<file path="config.mk">
export PLATFORM = ihp-sg13g2
export DESIGN_NAME = wb_arbiter_flat
export DESIGN_NICKNAME = d
export VERILOG_FILES = /design/src/rtl/wb_arbiter_if.sv /design/src/rtl/wb_arbiter.sv /design/src/flat_wrapper.sv
export SDC_FILE = /design/constraint.sdc
export NUM_CORES = 1
export LEC_CHECK = 0
export BUFFER_PORTS_ARGS = -buffer_cell sg13g2_buf_4
export CORE_ASPECT_RATIO = 1.4
export CORE_UTILIZATION = 33
export DETAILED_ROUTE_END_ITERATION = 8
export GPL_TIMING_DRIVEN = 0
export PLACE_DENSITY = 0.89
export SETUP_SLACK_MARGIN = 0.4
export SLEW_MARGIN = 20
export SYNTH_ARGS = -nofsm -noshare
export SYNTH_HDL_FRONTEND = slang
export SYNTH_SLANG_ARGS = --single-unit
export TNS_END_PERCENT = 1
</file>
<file path="constraint.sdc">
create_clock -name clk -period 1.9 [get_ports clk]
set_input_delay 0.38 -clock clk [delete_from_list [all_inputs] [get_ports clk]]
set_output_delay 0.38 -clock clk [all_outputs]
set_load 0.1 [all_outputs]
</file>
<file path="src/rtl/wb_arbiter_if.sv">
// Bundle of N Wishbone B4 links: request signals travel master->slave, ack/dat_r slave->master.
// N=1 instance is the shared peripheral bus; N>1 instance groups all controllers for the arbiter.
interface wb_arbiter_if #(
  parameter int N      = 1,
  parameter int ADDR_W = 32,
  parameter int DATA_W = 32
);
  localparam int SEL_W = DATA_W / 8;

  logic [N-1:0]             cyc;
  logic [N-1:0]             stb;
  logic [N-1:0]             we;
  logic [N-1:0]             ack;
  logic [N-1:0][ADDR_W-1:0] adr;
  logic [N-1:0][DATA_W-1:0] dat_w;
  logic [N-1:0][DATA_W-1:0] dat_r;
  logic [N-1:0][SEL_W-1:0]  sel;

  modport master (output cyc, stb, we, adr, dat_w, sel, input ack, dat_r);
  modport slave  (input cyc, stb, we, adr, dat_w, sel, output ack, dat_r);
endinterface

</file>
<file path="src/rtl/wb_arbiter.sv">
// Round-robin Wishbone B4 arbiter: N controllers share one bus, granted for whole cycles.
// Define WB_ARBITER_TIMEOUT_EN to build the no-ack watchdog (limit set by TIMEOUT).
module wb_arbiter #(
  parameter int N       = 2,
  parameter int TIMEOUT = 255,
  parameter int ADDR_W  = 32,
  parameter int DATA_W  = 32
) (
  input  logic          clk,
  input  logic          rst,
  wb_arbiter_if.slave   ctrl_wb,
  wb_arbiter_if.master  wb,
  output logic [N-1:0]  grant,
  output logic          timeout
);
  localparam int IDX_W = (N > 2) ? 2 : 1;

  if (N < 2 || N > 4 || TIMEOUT < 2 || TIMEOUT > 65535) begin : g_bad_cfg
    $error("wb_arbiter: N must be 2..4 and TIMEOUT 2..65535");
  end

  typedef enum logic {IDLE, BUSY} state_e;

  state_e            state_q, state_d;
  logic [IDX_W-1:0]  owner_q, owner_d;
  logic [IDX_W-1:0]  last_q,  last_d;
  logic [N-1:0]      grant_q, grant_d;
  logic              req_any;
  logic [IDX_W-1:0]  pick;
  logic              fire;

  // Rotating priority: first requester after the previous owner wins.
  always_comb begin : pick_next
    int unsigned      sum;
    logic [IDX_W-1:0] cand;
    sum     = 0;
    cand    = '0;
    req_any = 1'b0;
    pick    = '0;
    for (int k = 1; k <= N; k++) begin
      sum = 32'(last_q) + 32'(k);
      if (sum >= 32'(N)) sum = sum - 32'(N);
      cand = IDX_W'(sum);
      if (!req_any && ctrl_wb.cyc[cand]) begin
        req_any = 1'b1;
        pick    = cand;
      end
    end
  end

  always_comb begin
    state_d       = state_q;
    owner_d       = owner_q;
    last_d        = last_q;
    grant_d       = grant_q;
    wb.cyc        = '0;
    wb.stb        = '0;
    wb.we         = '0;
    wb.adr        = '0;
    wb.dat_w      = '0;
    wb.sel        = '0;
    ctrl_wb.ack   = '0;
    ctrl_wb.dat_r = '0;
    timeout       = fire;
    case (state_q)
      IDLE: begin
        if (req_any) begin
          state_d       = BUSY;
          owner_d       = pick;
          grant_d       = '0;
          grant_d[pick] = 1'b1;
        end
      end
      BUSY: begin
        wb.cyc[0]               = ctrl_wb.cyc[owner_q];
        wb.stb[0]               = ctrl_wb.stb[owner_q] & ~fire;
        wb.we[0]                = ctrl_wb.we[owner_q];
        wb.adr[0]               = ctrl_wb.adr[owner_q];
        wb.dat_w[0]             = ctrl_wb.dat_w[owner_q];
        wb.sel[0]               = ctrl_wb.sel[owner_q];
        ctrl_wb.ack[owner_q]    = wb.ack[0] | fire;
        ctrl_wb.dat_r[owner_q]  = fire ? '0 : wb.dat_r[0];
        // Owner dropping cyc ends the tenure; the bus idles one cycle before the next owner.
        if (!ctrl_wb.cyc[owner_q]) begin
          state_d = IDLE;
          last_d  = owner_q;
          grant_d = '0;
        end
      end
      default: state_d = IDLE;
    endcase
  end

  always_ff @(posedge clk or posedge rst) begin
    if (rst) begin
      state_q <= IDLE;
      owner_q <= '0;
      last_q  <= IDX_W'(N - 1);
      grant_q <= '0;
    end else begin
      state_q <= state_d;
      owner_q <= owner_d;
      last_q  <= last_d;
      grant_q <= grant_d;
    end
  end

  assign grant = grant_q;

`ifdef WB_ARBITER_TIMEOUT_EN
  localparam logic [15:0] WD_LAST = 16'(TIMEOUT - 1);

  logic [15:0] wd_cnt_q, wd_cnt_d;

  // Counts stalled strobe cycles; any ack, idle strobe or termination restarts it.
  always_comb begin
    fire = (state_q == BUSY) && ctrl_wb.cyc[owner_q] && ctrl_wb.stb[owner_q] &&
           !wb.ack[0] && (wd_cnt_q == WD_LAST);
    wd_cnt_d = '0;
    if ((state_q == BUSY) && ctrl_wb.stb[owner_q] && !wb.ack[0] && !fire)
      wd_cnt_d = wd_cnt_q + 16'd1;
  end

  always_ff @(posedge clk or posedge rst) begin
    if (rst) wd_cnt_q <= '0;
    else     wd_cnt_q <= wd_cnt_d;
  end
`else
  assign fire = 1'b0;
`endif
endmodule

</file>
<file path="src/flat_wrapper.sv">
// flat-port wrapper written by rule: the top's interface ports become plain ports
module wb_arbiter_flat 
#(
  parameter int N       = 2,
  parameter int TIMEOUT = 255,
  parameter int ADDR_W  = 32,
  parameter int DATA_W  = 32
)
  (clk, rst, grant, timeout, ctrl_wb_cyc, ctrl_wb_stb, ctrl_wb_we, ctrl_wb_adr, ctrl_wb_dat_w, ctrl_wb_sel, ctrl_wb_ack, ctrl_wb_dat_r, wb_cyc, wb_stb, wb_we, wb_adr, wb_dat_w, wb_sel, wb_ack, wb_dat_r);
  wb_arbiter_if #(.N(N), .ADDR_W(ADDR_W), .DATA_W(DATA_W)) ctrl_wb_i ();
  wb_arbiter_if #(.N(N), .ADDR_W(ADDR_W), .DATA_W(DATA_W)) wb_i ();
  input  logic clk;
  input  logic rst;
  output logic [N-1:0] grant;
  output logic timeout;
  input wire logic [$bits(ctrl_wb_i.cyc)-1:0] ctrl_wb_cyc;
  input wire logic [$bits(ctrl_wb_i.stb)-1:0] ctrl_wb_stb;
  input wire logic [$bits(ctrl_wb_i.we)-1:0] ctrl_wb_we;
  input wire logic [$bits(ctrl_wb_i.adr)-1:0] ctrl_wb_adr;
  input wire logic [$bits(ctrl_wb_i.dat_w)-1:0] ctrl_wb_dat_w;
  input wire logic [$bits(ctrl_wb_i.sel)-1:0] ctrl_wb_sel;
  output wire logic [$bits(ctrl_wb_i.ack)-1:0] ctrl_wb_ack;
  output wire logic [$bits(ctrl_wb_i.dat_r)-1:0] ctrl_wb_dat_r;
  output wire logic [$bits(wb_i.cyc)-1:0] wb_cyc;
  output wire logic [$bits(wb_i.stb)-1:0] wb_stb;
  output wire logic [$bits(wb_i.we)-1:0] wb_we;
  output wire logic [$bits(wb_i.adr)-1:0] wb_adr;
  output wire logic [$bits(wb_i.dat_w)-1:0] wb_dat_w;
  output wire logic [$bits(wb_i.sel)-1:0] wb_sel;
  input wire logic [$bits(wb_i.ack)-1:0] wb_ack;
  input wire logic [$bits(wb_i.dat_r)-1:0] wb_dat_r;
  assign ctrl_wb_i.cyc = ctrl_wb_cyc;
  assign ctrl_wb_i.stb = ctrl_wb_stb;
  assign ctrl_wb_i.we = ctrl_wb_we;
  assign ctrl_wb_i.adr = ctrl_wb_adr;
  assign ctrl_wb_i.dat_w = ctrl_wb_dat_w;
  assign ctrl_wb_i.sel = ctrl_wb_sel;
  assign ctrl_wb_ack = ctrl_wb_i.ack;
  assign ctrl_wb_dat_r = ctrl_wb_i.dat_r;
  assign wb_cyc = wb_i.cyc;
  assign wb_stb = wb_i.stb;
  assign wb_we = wb_i.we;
  assign wb_adr = wb_i.adr;
  assign wb_dat_w = wb_i.dat_w;
  assign wb_sel = wb_i.sel;
  assign wb_i.ack = wb_ack;
  assign wb_i.dat_r = wb_dat_r;
  wb_arbiter #(.N(N), .TIMEOUT(TIMEOUT), .ADDR_W(ADDR_W), .DATA_W(DATA_W)) u_core (.clk(clk), .rst(rst), .ctrl_wb(ctrl_wb_i), .wb(wb_i), .grant(grant), .timeout(timeout));
endmodule
</file>
<file path="ihp-sg13g2_excerpts/config.mk">
# Excerpt of ihp-sg13g2/config.mk
# The design's config.mk overrides what is set with ?=.
export DONT_USE_CELLS += \
sg13g2_lgcp_1 \
sg13g2_sighold \
sg13g2_slgcp_1 \
sg13g2_dfrbp_2
export CORE_MARGIN ?= 17.5
export PLACE_DENSITY ?= 0.65
export MIN_ROUTING_LAYER    ?= Metal2
export MAX_ROUTING_LAYER    ?= Metal5
</file>
<file path="ihp-sg13g2_excerpts/tech.lef">
# Excerpt of ihp-sg13g2/lef/sg13g2_tech.lef
LAYER Metal2
  TYPE ROUTING ;
  DIRECTION VERTICAL ;
  PITCH 0.48 ;
  WIDTH 0.20 ;
END Metal2
LAYER Metal3
  TYPE ROUTING ;
  DIRECTION HORIZONTAL ;
  PITCH 0.42 ;
  WIDTH 0.20 ;
END Metal3
LAYER Metal4
  TYPE ROUTING ;
  DIRECTION VERTICAL ;
  PITCH 0.48 ;
  WIDTH 0.20 ;
END Metal4
LAYER Metal5
  TYPE ROUTING ;
  DIRECTION HORIZONTAL ;
  PITCH 0.42 ;
  WIDTH 0.20 ;
END Metal5
# Excerpt of ihp-sg13g2/lef/sg13g2_stdcell.lef
SITE CoreSite
  CLASS CORE ;
  SIZE 0.48 BY 3.78 ;
END CoreSite
</file>
<file path="ihp-sg13g2_excerpts/setRC.tcl">
# Excerpt of ihp-sg13g2/setRC.tcl
# Resistance in kohm and capacitance in pF, per um of wire. Final timing uses extracted values instead.
set_layer_rc -layer Metal2 -resistance 2.53519E-03 -capacitance 1.69121E-04
set_layer_rc -layer Metal3 -resistance 1.54329E-03 -capacitance 1.82832E-04
set_layer_rc -layer Metal4 -resistance 6.31424E-04 -capacitance 1.66454E-04
set_layer_rc -layer Metal5 -resistance 6.84051E-04 -capacitance 8.57431E-05
set_wire_rc -signal -resistance 2.07259E-03 -capacitance 1.73072E-04
set_wire_rc -clock -resistance 2.48603E-03 -capacitance 1.44812E-04
</file>
<file path="ihp-sg13g2_excerpts/cells.lib">
/* An excerpt, not the whole library; the values are those that the flow read. Cells: for some kinds
   of gate, the type with the most total area after synthesis of run 1. Some cells of the worst
   setup path after synthesis of run 1 are included. Delay tables are given for some arcs of that
   path, cut to the rows and columns near its slews and loads. Further tables are examples, with
   their first few index points only. Other cells, attributes and tables are omitted. */
/* ihp-sg13g2/lib/sg13g2_stdcell_typ_1p20V_25C.lib */
library (sg13g2_stdcell_typ_1p20V_25C) {
  delay_model : table_lookup;
  capacitive_load_unit (1,pf);
  leakage_power_unit : "1pW";
  time_unit : "1ns";
  voltage_unit : "1V";
  nom_temperature : 25;
  nom_voltage : 1.2;
  operating_conditions (sg13g2_stdcell_typ_1p20V_25C) {
    process : 1;
    temperature : 25;
    voltage : 1.2;
  }
  power_lut_template (POWER_7x7ds1) {
    variable_1 : input_transition_time;
    variable_2 : total_output_net_capacitance;
  }
  lu_table_template (TIMING_DELAY_7x7ds1) {
    variable_1 : input_net_transition;
    variable_2 : total_output_net_capacitance;
  }
  cell (sg13g2_a21oi_1) {
    area : 9.072;
    cell_leakage_power : 114.477;
    pin (Y) {
      direction : "output";
      function : "!((A1*A2)+B1)";
      max_capacitance : 0.3;
      timing () {
        related_pin : "A1";
        timing_sense : negative_unate;
        timing_type : combinational;
        cell_rise (TIMING_DELAY_7x7ds1) {
          index_1 ("0.0186, 0.0966");
          index_2 ("0.039, 0.0648, 0.108");
          values ( \
            "0.268736, 0.417645, 0.666346", \
            "0.301619, 0.450773, 0.700058" \
          );
        }
      }
      internal_power () {
        related_pin : "B1";
        rise_power (POWER_7x7ds1) {
          index_1 ("0.0186, 0.0966");
          index_2 ("0.001, 0.0234");
          values ( \
            "0.00220478, 0.00264468", \
            "0.00214634, 0.00240001" \
          );
        }
      }
    }
    pin (A1) {
      direction : "input";
      capacitance : 0.00301392;
      rise_capacitance : 0.00298592;
      fall_capacitance : 0.00304192;
    }
    pin (A2) {
      direction : "input";
      capacitance : 0.00304949;
      rise_capacitance : 0.00309582;
      fall_capacitance : 0.00300316;
    }
    pin (B1) {
      direction : "input";
      capacitance : 0.00287829;
      rise_capacitance : 0.0029488;
      fall_capacitance : 0.00280779;
    }
  }
  cell (sg13g2_and2_1) {
    area : 9.072;
    cell_leakage_power : 137.61;
    pin (X) {
      direction : "output";
      function : "(A*B)";
      max_capacitance : 0.3;
    }
    pin (A) {
      direction : "input";
      capacitance : 0.00254256;
      rise_capacitance : 0.00254437;
      fall_capacitance : 0.00254074;
    }
    pin (B) {
      direction : "input";
      capacitance : 0.00253612;
      rise_capacitance : 0.0025895;
      fall_capacitance : 0.00248274;
    }
  }
  cell (sg13g2_buf_1) {
    area : 7.2576;
    cell_leakage_power : 110.317;
    pin (X) {
      direction : "output";
      function : "A";
      max_capacitance : 0.3;
    }
    pin (A) {
      direction : "input";
      capacitance : 0.00226339;
      rise_capacitance : 0.00229273;
      fall_capacitance : 0.00223405;
    }
  }
  cell (sg13g2_buf_2) {
    area : 9.072;
    pin (X) {
      direction : "output";
      function : "A";
      max_capacitance : 0.6;
      timing () {
        related_pin : "A";
        timing_sense : positive_unate;
        timing_type : combinational;
        cell_rise (TIMING_DELAY_7x7ds1) {
          index_1 ("0.0186, 0.0966, 0.174");
          index_2 ("0.001, 0.0468, 0.078");
          values ( \
            "0.0560683, 0.126202, 0.169967", \
            "0.0935084, 0.164723, 0.20844", \
            "0.117733, 0.190429, 0.234213" \
          );
        }
      }
    }
    pin (A) {
      direction : "input";
      capacitance : 0.00261926;
      rise_capacitance : 0.002663;
      fall_capacitance : 0.00257552;
    }
  }
  cell (sg13g2_buf_4) {
    area : 14.5152;
    pin (X) {
      direction : "output";
      function : "A";
      max_capacitance : 1.2;
      timing () {
        related_pin : "A";
        timing_sense : positive_unate;
        timing_type : combinational;
        cell_rise (TIMING_DELAY_7x7ds1) {
          index_1 ("0.0186, 0.0966");
          index_2 ("0.001, 0.0936");
          values ( \
            "0.0708627, 0.146472", \
            "0.112562, 0.189354" \
          );
        }
      }
    }
    pin (A) {
      direction : "input";
      capacitance : 0.00370215;
      rise_capacitance : 0.0038592;
      fall_capacitance : 0.00354511;
    }
  }
  cell (sg13g2_buf_8) {
    area : 23.5872;
    pin (X) {
      direction : "output";
      function : "A";
      max_capacitance : 2.4;
      timing () {
        related_pin : "A";
        timing_sense : positive_unate;
        timing_type : combinational;
        cell_rise (TIMING_DELAY_7x7ds1) {
          index_1 ("0.0186, 0.0966");
          index_2 ("0.001, 0.1872");
          values ( \
            "0.0558704, 0.128711", \
            "0.0936785, 0.167695" \
          );
        }
      }
    }
    pin (A) {
      direction : "input";
      capacitance : 0.00856578;
      rise_capacitance : 0.00870885;
      fall_capacitance : 0.00842272;
    }
  }
  cell (sg13g2_dfrbpq_1) {
    area : 48.9888;
    cell_leakage_power : 510.516;
    pin (Q) {
      direction : "output";
      function : "IQ";
      max_capacitance : 0.3;
      timing () {
        related_pin : "CLK";
        timing_sense : non_unate;
        timing_type : rising_edge;
        cell_rise (TIMING_DELAY_7x7ds1) {
          index_1 ("0.0186, 0.0966");
          index_2 ("0.001, 0.0234, 0.039");
          values ( \
            "0.156312, 0.221556, 0.264872", \
            "0.193883, 0.259702, 0.303134" \
          );
        }
      }
    }
    pin (CLK) {
      direction : "input";
      capacitance : 0.00276968;
      rise_capacitance : 0.00296935;
      fall_capacitance : 0.00253673;
    }
    pin (D) {
      direction : "input";
      capacitance : 0.00141962;
      rise_capacitance : 0.00140953;
      fall_capacitance : 0.00142972;
    }
    pin (RESET_B) {
      direction : "input";
      capacitance : 0.00508666;
      rise_capacitance : 0.00509659;
      fall_capacitance : 0.00507838;
    }
    ff (IQ,IQN) {
      clear : "RESET_B'";
      clocked_on : "CLK";
      next_state : "D";
    }
  }
  cell (sg13g2_nand2_1) {
    area : 7.2576;
    pin (Y) {
      direction : "output";
      function : "!(A*B)";
      max_capacitance : 0.3;
      timing () {
        related_pin : "A";
        timing_sense : negative_unate;
        timing_type : combinational;
        cell_fall (TIMING_DELAY_7x7ds1) {
          index_1 ("0.0186, 0.0966");
          index_2 ("0.001, 0.0234");
          values ( \
            "0.0301493, 0.124142", \
            "0.0529312, 0.165599" \
          );
        }
      }
    }
    pin (A) {
      direction : "input";
      capacitance : 0.00288593;
      rise_capacitance : 0.00292764;
      fall_capacitance : 0.00284422;
    }
    pin (B) {
      direction : "input";
      capacitance : 0.00297812;
      rise_capacitance : 0.00309603;
      fall_capacitance : 0.0028602;
    }
  }
  cell (sg13g2_nand2b_1) {
    area : 9.072;
    cell_leakage_power : 128.618;
    pin (Y) {
      direction : "output";
      function : "!(!A_N*B)";
      max_capacitance : 0.3;
    }
    pin (A_N) {
      direction : "input";
      capacitance : 0.00224218;
      rise_capacitance : 0.0022721;
      fall_capacitance : 0.00221226;
    }
    pin (B) {
      direction : "input";
      capacitance : 0.00302537;
      rise_capacitance : 0.00314371;
      fall_capacitance : 0.00290704;
    }
  }
}
</file>
=== Cells and area after synthesis of run 1, for the excerpt's cell types ===
{| class="wikitable"
|+ Cells by type
! cell !! number !! area (sq um)
|-
| a21oi_1 || 73 || 662.3
|-
| nand2b_1 || 71 || 644.1
|-
| buf_1 || 85 || 616.9
|-
| and2_1 || 67 || 607.8
|-
| nand2_1 || 70 || 508.0
|-
| dfrbpq_1 || 5 || 244.9
|-
| buf_8 || 8 || 188.7
|-
| buf_2 || 8 || 72.6
|-
| buf_4 || 2 || 29.0
|-
| other types (10) || 21 || 197.7
|-
| all cells || 410 || 3772.1
|}

=== Cell delays on the worst setup path before layout of run 1 ===
Ideal clock, no wire load.

* Path type: register to output
* Clock arrival at the launching flip-flop: 0.0000 ns

{| class="wikitable"
|+ Arcs
! cell !! timing arc !! edges !! input transition (ns) !! fanout !! load (pF) !! arc delay (ns) !! output arrival (ns)
|-
| dfrbpq_1 || CLK -> Q || rise -> rise || 0.0000 || 1 || 0.0087 || 0.1698 || 0.1698
|-
| buf_8 || A -> X || rise -> rise || 0.0467 || 10 || 0.0310 || 0.0813 || 0.2511
|-
| buf_4 || A -> X || rise -> rise || 0.0301 || 10 || 0.0258 || 0.0973 || 0.3484
|-
| buf_2 || A -> X || rise -> rise || 0.0431 || 10 || 0.0299 || 0.1123 || 0.4607
|-
| nand2_1 || A -> Y || rise -> fall || 0.0717 || 1 || 0.0030 || 0.0554 || 0.5161
|-
| a21oi_1 || A1 -> Y || fall -> rise || 0.0399 || 1 || 0.1000 || 0.6295 || 1.1456
|}

* Data arrival time: 1.1456 ns
* Data required time: 1.5200 ns
* Setup slack: 0.3744 ns

==> results of run 1 <==
==> synthesized netlist by cell type (all sizes together), types with 2 or more instances <==
cell type,count
nor2,5
dfrbpq,5
nand2b,71
and2,67
buf,103
a21oi,73
o21ai,4
nand2,70
inv,6
mux2,2
==> through the flow <==
| stage | area, um2 | worst slack, ns |
|---|---|---|
| after CTS | 10820 | 0.3718 |
| after detailed placement | 9090 | 0.05368 |
| after global placement | 8865 | 0.6046 |
| after floorplan | 4293 | 0.3744 |
==> cell families after synthesis <==
family	share of synthesized area, %
AND/OR/NAND/NOR	47.96
buffers and inverters	25.25
AO/OA/AOI/OAI	19.14
flip-flops	6.494
multiplexers	0.9620
other	0.1924
==> timing repair <==
action | CTS
setup buffers | 5
gates resized for setup | 228
endpoints found under the setup margin | 137
pin swaps | 12
==> run metrics, run 1 <==
# clock sinks 5; io pins around 420; run status stopped before the end; CTS buffer count 3; Synth Register Bits 5; DP HPWL approximately 22000 um; Last stage global routing; Mapped Area approximately 0.0038 mm2; WEP type primary output; root buffer cell buf_4; synthesized area per cell 9.200 um2; Die X between 100 and 150 um; sequential share of the synthesized area roughly 6.5%; initial antenna violation count 0; Starting Density between 30 and 40%; largest area contributor in the netlist a21oi_1; Yosys top cell area share 17.56%; Clock Path Buffers 2; Hold Buf Count CTS 0; placer congestion estimate 0.6439; # rows 33; Die Y 161.5 um; Netlist cell types 19; dominant cells by area after synthesis a21oi_1 18%, nand2b_1 17%, buf_1 16%; Ys Warns 1; error msg [ERROR DPL-0033] detailed placement checks failed during check placement.; dpl cells roughly 830; Synth Instances 410; H-tree depth 1; # port buffers 315; commonest register cell after synthesis dfrbpq_1; Worst EP post-GRT repair wb_adr[19]; largest net degree at the start of global routing 9
==> run 2, diff against run 1 <==
- CORE_ASPECT_RATIO: 1.4 -> unset
- CORE_UTILIZATION: 33 -> 20
- PLACE_DENSITY: 0.89 -> unset
- PLACE_DENSITY_LB_ADDON: unset -> 0.15
- SETUP_SLACK_MARGIN: 0.4 -> unset
==> run 2 against run 1 <==
  * The run now ends clean
  * Synthesized cell count did not move
  * Area after synthesis did not move
==> run metrics, run 2 <==
# clock sinks 5 (unchanged); largest area contributor in the netlist a21oi_1; DRT antenna net count 0; synthesized area per cell 9.200 um2 (unchanged); worst skew pair latency ~0.15 ns; most frequent cells in the layout 314 x buf_4, 107 x buf_1, 72 x a21oi_1, 72 x tielo, 71 x nand2b_1; Detailed Route Iter0 Violations around 150; final worst path period need between 1.5 and 2 ns; routed via count 3667; WS Path Type reg2out; Clock Path Buffers 2 (unchanged); placer congestion estimate 0.6057 (-5.9%); Critical Path AT around 1.4 ns; worst setup margin approximately 0.13 ns; max reg flops 2; Die ar. 0.02970 mm2; CTS buffer count 3 (unchanged); # diodes 0; fmax 566.3 MHz; Die X 172.3 um (+37%); most numerous cell in the Yosys netlist buf_1; slowest cell delay on critical path ~0.19 ns; Final Setup Violations 0; setup total negative slack 0 ns; io pins 421 (unchanged); max-fanout violation count 0; Mapped Area 0.003772 mm2 (unchanged); Starting Density 20.84% (-13 points); Post-CTS Setup Inserts 0 (-5); DRT Wirelength 22730 um; Clock transition at path regs around 0.03 ns; # rows 35 (+6.1%); final hold vios 0; vias in the first global route ~3.9k; CP max FO 8; WP data required about 1.5 ns; run status finished clean; Total GRT Usage 9.637%; worst hold path class reg2reg; Slew HR between 90% and 100%; Remaining Overflow, GRT 0; core area between 0.015 and 0.02 mm2; worst slew pin tran around 0.19 ns; Yosys top cell area share 17.56% (unchanged); sequential share of the synthesized area 6.494% (unchanged); Pins Over Slew Limit 0; Ys Warns 1 (unchanged); TritonRoute pass-1 iters 4; Netlist cell types 19 (unchanged); RSZ-0062 raised after global routing false; DP HPWL 21140 um (-2.5%); Synth Instances 410 (unchanged); Synth Register Bits 5 (unchanged); Well Taps 0; pre-CTS WS -0.01466 ns (-0.06834 ns); static leakage between 600 and 700 nW; Via density around 4.4; Hold WS between 0.3 and 0.4 ns; first-pass GRT wire length 31230 um; H-tree depth 1 (unchanged); commonest register cell after synthesis dfrbpq_1; Layout Skew ~0.0014 ns; commonest non-fill, non-tap cell in the layout buf_4; CP Cell Sequence buf_8, buf_2, buf_4, buf_4, buf_2, buf_1, nand2_1, a21oi_1, buf_4; P&R area growth vs syn 144.5%; most frequent CP cell buf_4; initial antenna violation count 0; Tcrit/Tclk final 92.95%; Post-synth top cells 85 x buf_1, 73 x a21oi_1, 71 x nand2b_1; Post-route DRC 0; Max-Cap Viols 0; root buffer cell buf_4; power density of the placed cells approximately 600 mW/mm2; dominant cells by area after synthesis a21oi_1 18%, nand2b_1 17%, buf_1 16%; CTS tree done; slowest cell on the critical path dfrbpq_1; largest net degree at the start of global routing 9; VDD IR max ~0.020 V; nature of the critical path endpoint primary output; # nets final roughly 1.0k; # port buffers 315 (unchanged); crit path launch type flop; Avg WL per Cell ~27 um; Die Y 172.3 um (+6.7%); share of layout cells above drive strength 1 a little over two fifths
[run 2: logic make-up after synthesis]
family                 synth area share (%)
other                                0.1924
buffers and inverters                 25.25
flip-flops                            6.494
multiplexers                         0.9620
AO/OA/AOI/OAI                         19.14
AND/OR/NAND/NOR                       47.96
[run 2: per-stage QoR]
stage | power (mW) | utilization [%] | instances | area, um2
finish | 5.557 | 50.97 | 831 | 9224
global route | 5.780 | 50.97 | 831 | 9224
CTS | 5.501 | 50.50 | 831 | 9139
detailed placement | 5.398 | 50.20 | 827 | 9085
global placement | 5.267 | 48.95 | 796 | 8860
floorplan | 3.932 | - | 481 | 4287
[run 2: power breakdown]
group,switching (mW),total [mW],internal (mW)
clock network,0.0259,0.0853,0.0589
logic,3.69,5.27,1.58
registers,0.0157,0.206,0.191
total,3.73,5.56,1.83
[run 2: area by class of cell]
type	instances	area, um2
Clock inverter	1	5.443
Multi-Input combinational cell	295	2573
Sequential cell	5	244.9
Fill cell	1150	8874
Clock buffer	3	43.55
Timing Repair Buffer	346	4883
Inverter	6	45.36
Tie cell	72	522.5
Buffer	103	907.2
[run 2: final timing paths]
kind	slack [ns]	to	cells after the start	from
max	0.13	wb_adr[22]	9	u_core.owner_q$_DFFE_PP0P_
min	0.31	u_core.grant[1]$_DFFE_PP0P_	2	u_core.grant[1]$_DFFE_PP0P_
max reg2reg	0.95	u_core.grant[0]$_DFFE_PP0P_	5	u_core.owner_q$_DFFE_PP0P_
min reg2reg	0.31	u_core.grant[1]$_DFFE_PP0P_	2	u_core.grant[1]$_DFFE_PP0P_
max in group asynchronous	1.34	u_core.grant[0]$_DFFE_PP0P_	2	rst
min in group asynchronous	0.53	u_core.state_q$_DFF_PP0_	2	rst
[run 2: worst max-delay path: cells and delay by family (launching register included)]
kind	cells	cell delay [ns]
AND/OR/NAND/NOR	1	0.08
AO/OA/AOI/OAI	1	0.08
buffers and inverters	7	0.88
flip-flops	1	0.19
[run 2: routing by layer]
metal	part of all wire [%]	wire, um	global-route usage (%)	vias to the layer above
Metal2	53	12130	23.93	1641
Metal3	46	10370	15.49	42
Metal5	0	0	0	-
Metal1	-	-	-	1984
Metal4	1.0	231	0	0
[run 2: what timing repair did]
action                     CTS  global route
hold buffers                 0             0
hold endpoints to repair     0             0
setup endpoints to repair   57            64
resized for setup            3            15
No activity file was read; power rests on OpenSTA's default activity.
==> run 3, diff against run 2 <==
- CORE_UTILIZATION: 20 -> 33
==> run 3 against run 2 <==
  * Via count up 7.2%
  * Flip-flop and latch count unchanged
  * Register-to-register slack worse by 0.18 ns
  * Cell area down 0.35%
  * Sequential share of layout area about the same
  * Total power up 0.51%
  * Worst hold slack worse by 0.0026 ns
  * Critical path type unchanged
  * Sequential power about the same
  * Largest power group unchanged
  * Worst setup slack worse by 0.046 ns
  * Die area down 32%
  * Wire length up 7.4%
  * Non-clock buffer count unchanged
==> run metrics, run 3 (synthesis results as in run 2) <==
crit path launch type flop; DP HPWL 22640 um (+7.1%); # nets final 1042 (unchanged); Pins Over Slew Limit 0 (unchanged); register area 244.9 um2 (unchanged); VDD IR max 0.01105 V (-44%); final worst path period need 1.811 ns (+0.04551 ns); CTS tree done; run status finished clean; WP data required 1.52 ns (about the same); share of layout cells above drive strength 1 41.52% (-0.36 points); Post-route DRC 0 (unchanged); worst skew pair latency 0.16 ns (about the same); Design Area, Final 0.009192 mm2 (-0.35%); Well Taps 0 (unchanged); worst hold path class reg2reg; Remaining Overflow, GRT 0 (unchanged); fill cell count 454 (-61%); WS Path Type reg2out; Hold Buf Count CTS 0 (unchanged); Total GRT Usage 15.63% (+6.0 points); placer congestion estimate 0.6401 (+5.7%); Gate power share 94.6% (-0.2 points); RSZ-0062 raised after global routing false; DRT antenna net count 0 (unchanged); switching share of total power 67.62% (+0.52 points); initial antenna violation count 0 (unchanged); CTS buffer count 3 (unchanged); Die X 141.9 um (-18%); Clock Path Buffers 2 (unchanged); Detailed Route Iter0 Violations 240 (+62%); Critical Path AT 1.43 ns (+0.04 ns); Layout Skew 0.0007822 ns (-0.0006446 ns); Tcrit/Tclk final 95.34% (+2.4 points); # diodes 0 (unchanged); Die ar. 0.02014 mm2 (-32%); P&R area growth vs syn 143.7%; power density of the placed cells 607.7 mW/mm2 (+0.87%); nature of the critical path endpoint primary output; final hold vios 0 (unchanged); static leakage 218.3 nW (-66%); vias in the first global route 3865 (-0.28%); multi-input logic area 0.002567 mm2 (-0.21%); max-fanout violation count 0 (unchanged); setup total negative slack 0 ns (unchanged); Slew HR 92.09% (-0.35 points); switching power 3.777 mW (+1.3%); Starting Density 34.68% (+14 points); io pins 421 (unchanged); # rows 27 (-23%); Flop pwr share 3.7% (about the same); Hold WS 0.3077 ns (-0.002625 ns); DRT Wirelength 24410 um (+7.4%); H-tree depth 1 (unchanged); dpl cell area 0.009085 mm2 (unchanged); largest net degree at the start of global routing 9 (unchanged); first-pass GRT wire length 33430 um (+7.1%); max reg flops 2 (unchanged); Die Y 141.9 um (-18%); Avg WL per Cell 29.38 um (+7.4%); clock share of power 1.7% (+0.2 points); commonest non-fill, non-tap cell in the layout buf_4; # port buffers 315 (unchanged); Clock transition at path regs 0.03 ns (about the same); routed via count 3931 (+7.2%); internal power 1.808 mW (-1.0%); fmax 552.0 MHz (-2.5%); Max-Cap Viols 0 (unchanged); CP max FO 8 (unchanged); Final Setup Violations 0 (unchanged); TritonRoute pass-1 iters 4 (unchanged); core area 0.01088 mm2 (-40%); root buffer cell buf_4; worst slew pin tran 0.1984 ns (+0.008817 ns); most frequent cells in the layout 315 x buf_4, 109 x buf_1, 73 x a21oi_1; # clock sinks 5 (unchanged); Via density 4.730 (+7.2%)
==> run 3: changes by cell type in the layout (fill, tap and decap cells not counted) <==
cell / change
buf_4: +1
buf_8: -2
buf_1: +2
a21oi_1: +1
a21oi_2: -1
buf_2: -1
==> run 3: timing repair <==
action | 4_1_cts | 5_1_grt
setup buffers | 0 | 0
setup endpoints to repair | 39 | 63
hold endpoints to repair | 0 | 0
pin swaps | 0 | 0
gates resized for setup | 6 | 6
==> run 3: layout make-up <==
cell class	count	area share, %
Buffer	103	9.870
Clock buffer	3	0.4737
Clock inverter	1	0.05922
Inverter	6	0.4935
Multi-Input combinational cell	295	27.93
Sequential cell	5	2.665
Tie cell	72	5.685
Timing Repair Buffer	346	52.82
==> run 3: metrics by stage <==
stage	std cells	util, %	power (mW)	setup WS, ns
after floorplan	481	-	3.932	0.3744
after global placement	796	81.46	5.230	0.6517
after detailed placement	827	83.53	5.414	0.05588
after CTS	831	84.22	5.538	0.0002446
after global routing	831	84.52	5.774	0.002337
final	831	84.52	5.586	0.08851
==> run 3: per-layer routing <==
| metal | GRT usage (%) | up-vias | part of all wire, % | wire (um) |
|---|---|---|---|---|
| Metal2 | 38.21 | 1783 | 47 | 11480 |
| Metal1 | - | 1987 | - | - |
| Metal4 | 0.8537 | 0 | 6.6 | 1603 |
| Metal3 | 25.01 | 161 | 46 | 11340 |
| Metal5 | 0 | - | 0 | 0 |
==> run 3: critical path, cell delays in order, from the launching register on <==
cell and delay [ns]:
dfrbpq_1 0.19, buf_8 0.08, buf_2 0.13, buf_4 0.13
buf_2 0.11, buf_2 0.11, buf_1 0.16, nand2_1 0.08
a21oi_1 0.09, buf_4 0.19
==> run 3: worst paths after layout <==
kind	start	endpoint	slack (ns)	depth (start not counted)
setup / recovery	u_core.owner_q$_DFFE_PP0P_	wb_adr[25]	0.09	9
hold / removal	u_core.grant[1]$_DFFE_PP0P_	u_core.grant[1]$_DFFE_PP0P_	0.31	2
setup reg to reg	u_core.owner_q$_DFFE_PP0P_	u_core.last_q$_DFFE_PP1P_	0.77	7
hold reg to reg	u_core.grant[1]$_DFFE_PP0P_	u_core.grant[1]$_DFFE_PP0P_	0.31	2
max in group asynchronous	rst	u_core.state_q$_DFF_PP0_	1.35	2
min in group asynchronous	rst	u_core.grant[0]$_DFFE_PP0P_	0.52	2
==> run 3: power groups by stage <==
stage	combinational, mW	clock, mW	sequential, mW
after floorplan	3.68	0	0.250
after global placement	5.03	0	0.205
after detailed placement	5.21	0	0.207
after CTS	5.24	0.0939	0.206
after global routing	5.47	0.0970	0.209
final	5.29	0.0940	0.206
==> run 4, diff against run 3 <==
- ABC_AREA: unset -> 1
- CORE_AREA: unset -> 18 18 127 130
- CORE_UTILIZATION: 33 -> unset
- DIE_AREA: unset -> 0 0 145 148
==> run 4 against run 3 <==
  * Sequential share of layout area increased by 0.15 points
  * Combinational power grew 33%
  * Clock power shrank 4.9%
  * Core utilization fell by 11 points
  * Final cell count grew 1.9%
  * Cell area down 5.3%
  * Wire length down 8.7%
  * Synthesized cell count increased by 6.3%
  * Maximum frequency up 5.7%
  * Clock skew increased by 0.0031 ns
  * Die area up 6.6%
  * Total power increased by 32%
==> run metrics, run 4 <==
run status finished clean; slowest cell delay on critical path 0.19 ns (about the same); Clock transition at path regs 0.03 ns (about the same); fmax 583.3 MHz (+5.7%); slowest cell on the critical path dfrbpq_1; Well Taps 0 (unchanged); most frequent cells in the layout 317 x buf_4, 111 x inv_1, 98 x buf_1; Max-Cap Viols 0 (unchanged); CTS tree done; # nets final 1058 (+1.5%); DRT antenna net count 0 (unchanged); H-tree depth 1 (unchanged); Worst path top cell family by delay buffers and inverters; RSZ-0062 raised after global routing false; crit path launch type flop; # diodes 0 (unchanged); Final Setup Violations 0 (unchanged); routed via count 3627 (-7.7%); CP max FO 8 (unchanged); Reg2Reg Depth 7 (unchanged); pre-CTS WS 0.2644 ns (+0.2085 ns); Slew HR 91.46% (-0.63 points); hold depth 2 (unchanged); VDD IR max 0.01126 V (+1.9%); most frequent CP cell buf_4; Avg WL per Cell 26.33 um (-10%); worst slew pin tran 0.2142 ns (+0.01580 ns); final worst path period need 1.714 ns (-0.09713 ns); max-fanout violation count 0 (unchanged); first-pass GRT wire length 30740 um (-8.0%); Synth Register Bits 5 (unchanged); Detailed Route Iter0 Violations 214 (-11%); worst setup margin 0.1856 ns (+0.09713 ns); final hold vios 0 (unchanged); vias in the first global route 3511 (-9.2%); synthesized area per cell 7.732 um2 (-16%); worst hold path class reg2reg; P&R area growth vs syn 158.3%; TritonRoute pass-1 iters 4 (unchanged); placer congestion estimate 0.6713 (+4.9%); Via density 4.282 (-9.5%); io pins 421 (unchanged); DP HPWL 20840 um (-7.9%); commonest non-fill, non-tap cell in the layout buf_4; RR Startpoint u_core.owner_q$_DFFE_PP0P_; Die ar. 0.02146 mm2 (+6.6%); Remaining Overflow, GRT 0 (unchanged); sequential share of the synthesized area 7.266% (+0.77 points); Metal4 WL 691 um (-57%); nature of the critical path endpoint primary output; largest net degree at the start of global routing 9 (unchanged); Netlist cell types 14 (-5); Mapped Area 0.003371 mm2 (-11%); initial antenna violation count 0 (unchanged); share of layout cells above drive strength 1 39.79% (-1.7 points); # rows 29 (+7.4%); dominant cells by area after synthesis o21ai_1 20%, inv_1 18%, buf_1 17%; DRT Wirelength 22300 um (-8.7%); power density of the placed cells 844.1 mW/mm2 (+39%); Worst Hold Launch u_core.last_q$_DFFE_PP1P_; Die Y 148 um (+4.3%); WP data required 1.52 ns (about the same); commonest register cell after synthesis dfrbpq_1; Critical Path AT 1.33 ns (-0.10 ns); Ys Warns 1 (unchanged); Pins Over Slew Limit 0 (unchanged); Post-CTS Setup Inserts 0 (unchanged); Metal2 Wirelength 11810 um (+2.9%); max reg flops 2 (unchanged); # clock sinks 5 (unchanged); Clock Path Buffers 2 (unchanged); core area 0.01189 mm2 (+9.3%); Total GRT Usage 13.47% (-2.2 points); CP Launch Point u_core.owner_q$_DFFE_PP0P_; # port buffers 315 (unchanged); Layout Skew 0.003889 ns (+0.003107 ns); static leakage 288.4 nW (+32%); Post-synth top cells 110 x inv_1, 79 x buf_1, 79 x nand2_1; CP Cell Sequence inv_1, nand2_2, buf_4, buf_2, buf_4, buf_1, o21ai_1, buf_8; Worst path depth 8 (-1); most numerous cell in the Yosys netlist inv_1; setup total negative slack 0 ns (unchanged); Synth Instances 436 (+6.3%); Post-route DRC 0 (unchanged); CP Buf/Inv Count 6 (-1); worst skew pair latency 0.16 ns (about the same); Max Used Layer Metal4; WS Path Type reg2out; Starting Density 28.35% (-6.3 points); Die X 145 um (+2.2%); Tcrit/Tclk final 90.23% (-5.1 points); DR WL Metal3 9800 um (-14%); Yosys top cell area share 19.64% (+2.1 points); largest area contributor in the netlist o21ai_1; CTS buffer count 3 (unchanged); root buffer cell buf_4
[run 4: changes by cell type in the layout (fill, tap and decap cells not counted), moves of 2 or more]
| cell | previous run | this run |
|---|---|---|
| a21oi_1 | 73 | 1 |
| and2_1 | 67 | 0 |
| buf_1 | 109 | 98 |
| buf_2 | 15 | 13 |
| buf_4 | 315 | 317 |
| buf_8 | 13 | 5 |
| inv_1 | 6 | 111 |
| mux2_1 | 2 | 0 |
| nand2_1 | 70 | 79 |
| nand2b_1 | 71 | 1 |
| nand3_1 | 0 | 3 |
| nor2_1 | 4 | 67 |
| o21ai_1 | 4 | 73 |
[run 4: where the power goes]
group	total [mW]	switching, mW	internal, mW
combinational	7.03	5.34	1.69
clock	0.0894	0.0302	0.0590
sequential	0.230	0.0219	0.208
total	7.35	5.39	1.96
[run 4: kinds of logic after synthesis]
group | Yosys count | synth area share, %
DFF | 5 | 7.266
buffers and inverters | 205 | 39.77
and+or+nand+nor | 151 | 32.83
AOI/OAI and AO/OA | 74 | 19.91
other | 1 | 0.2153
[run 4: repair_timing]
| item | 4_1_cts | 5_1_grt |
|---|---|---|
| gates resized for setup | 0 | 7 |
| hold buffers | 0 | 0 |
| setup endpoints to repair | 0 | 18 |
| hold endpoints to repair | 0 | 0 |
[run 4: final cells by class]
type,instances,area [um2]
Timing Repair Buffer,336,4774
Multi-Input combinational cell,225,1778
Clock buffer,3,43.55
Clock inverter,1,5.443
Sequential cell,5,244.9
Fill cell,629,3182
Inverter,111,609.6
Buffer,94,731.2
Tie cell,72,522.5
[run 4: path summary, 6_finish.rpt]
path                                          endpoint  slack (ns)
max                                         wb_adr[28]        0.19
min                          u_core.last_q$_DFFE_PP1P_        0.30
max reg2reg                  u_core.last_q$_DFFE_PP1P_        0.82
min reg2reg                  u_core.last_q$_DFFE_PP1P_        0.30
max in group asynchronous  u_core.grant[0]$_DFFE_PP0P_        1.34
min in group asynchronous  u_core.grant[1]$_DFFE_PP0P_        0.53
[run 4: metal layers]
| metal | global-route usage, % | vias up |
|---|---|---|
| Metal1 | - | 1939 |
| Metal2 | 34.88 | 1598 |
| Metal4 | 0.1761 | 0 |
| Metal5 | 0 | - |
| Metal3 | 20.79 | 90 |
[run 4: stage by stage]
step	std cells	utilization (%)	instance area (um2)	hold WS (ns)	power [mW]
floorplan	507	-	3886	0.2679	5.157
global placement	822	71.13	8459	0.2788	7.020
detailed placement	843	72.41	8611	0.2900	7.185
CTS	847	72.83	8660	0.3006	7.292
global route	847	73.24	8709	0.3299	7.594
finish	847	73.24	8709	0.3032	7.352
[run 4: worst reg2reg max path, stage by stage, from the launching register on]
cell and delay [ns]:
dfrbpq_1 0.20, inv_1 0.07, nand2_2 0.07, buf_4 0.11, buf_2 0.12, buf_4 0.12
buf_1 0.18, o21ai_1 0.09
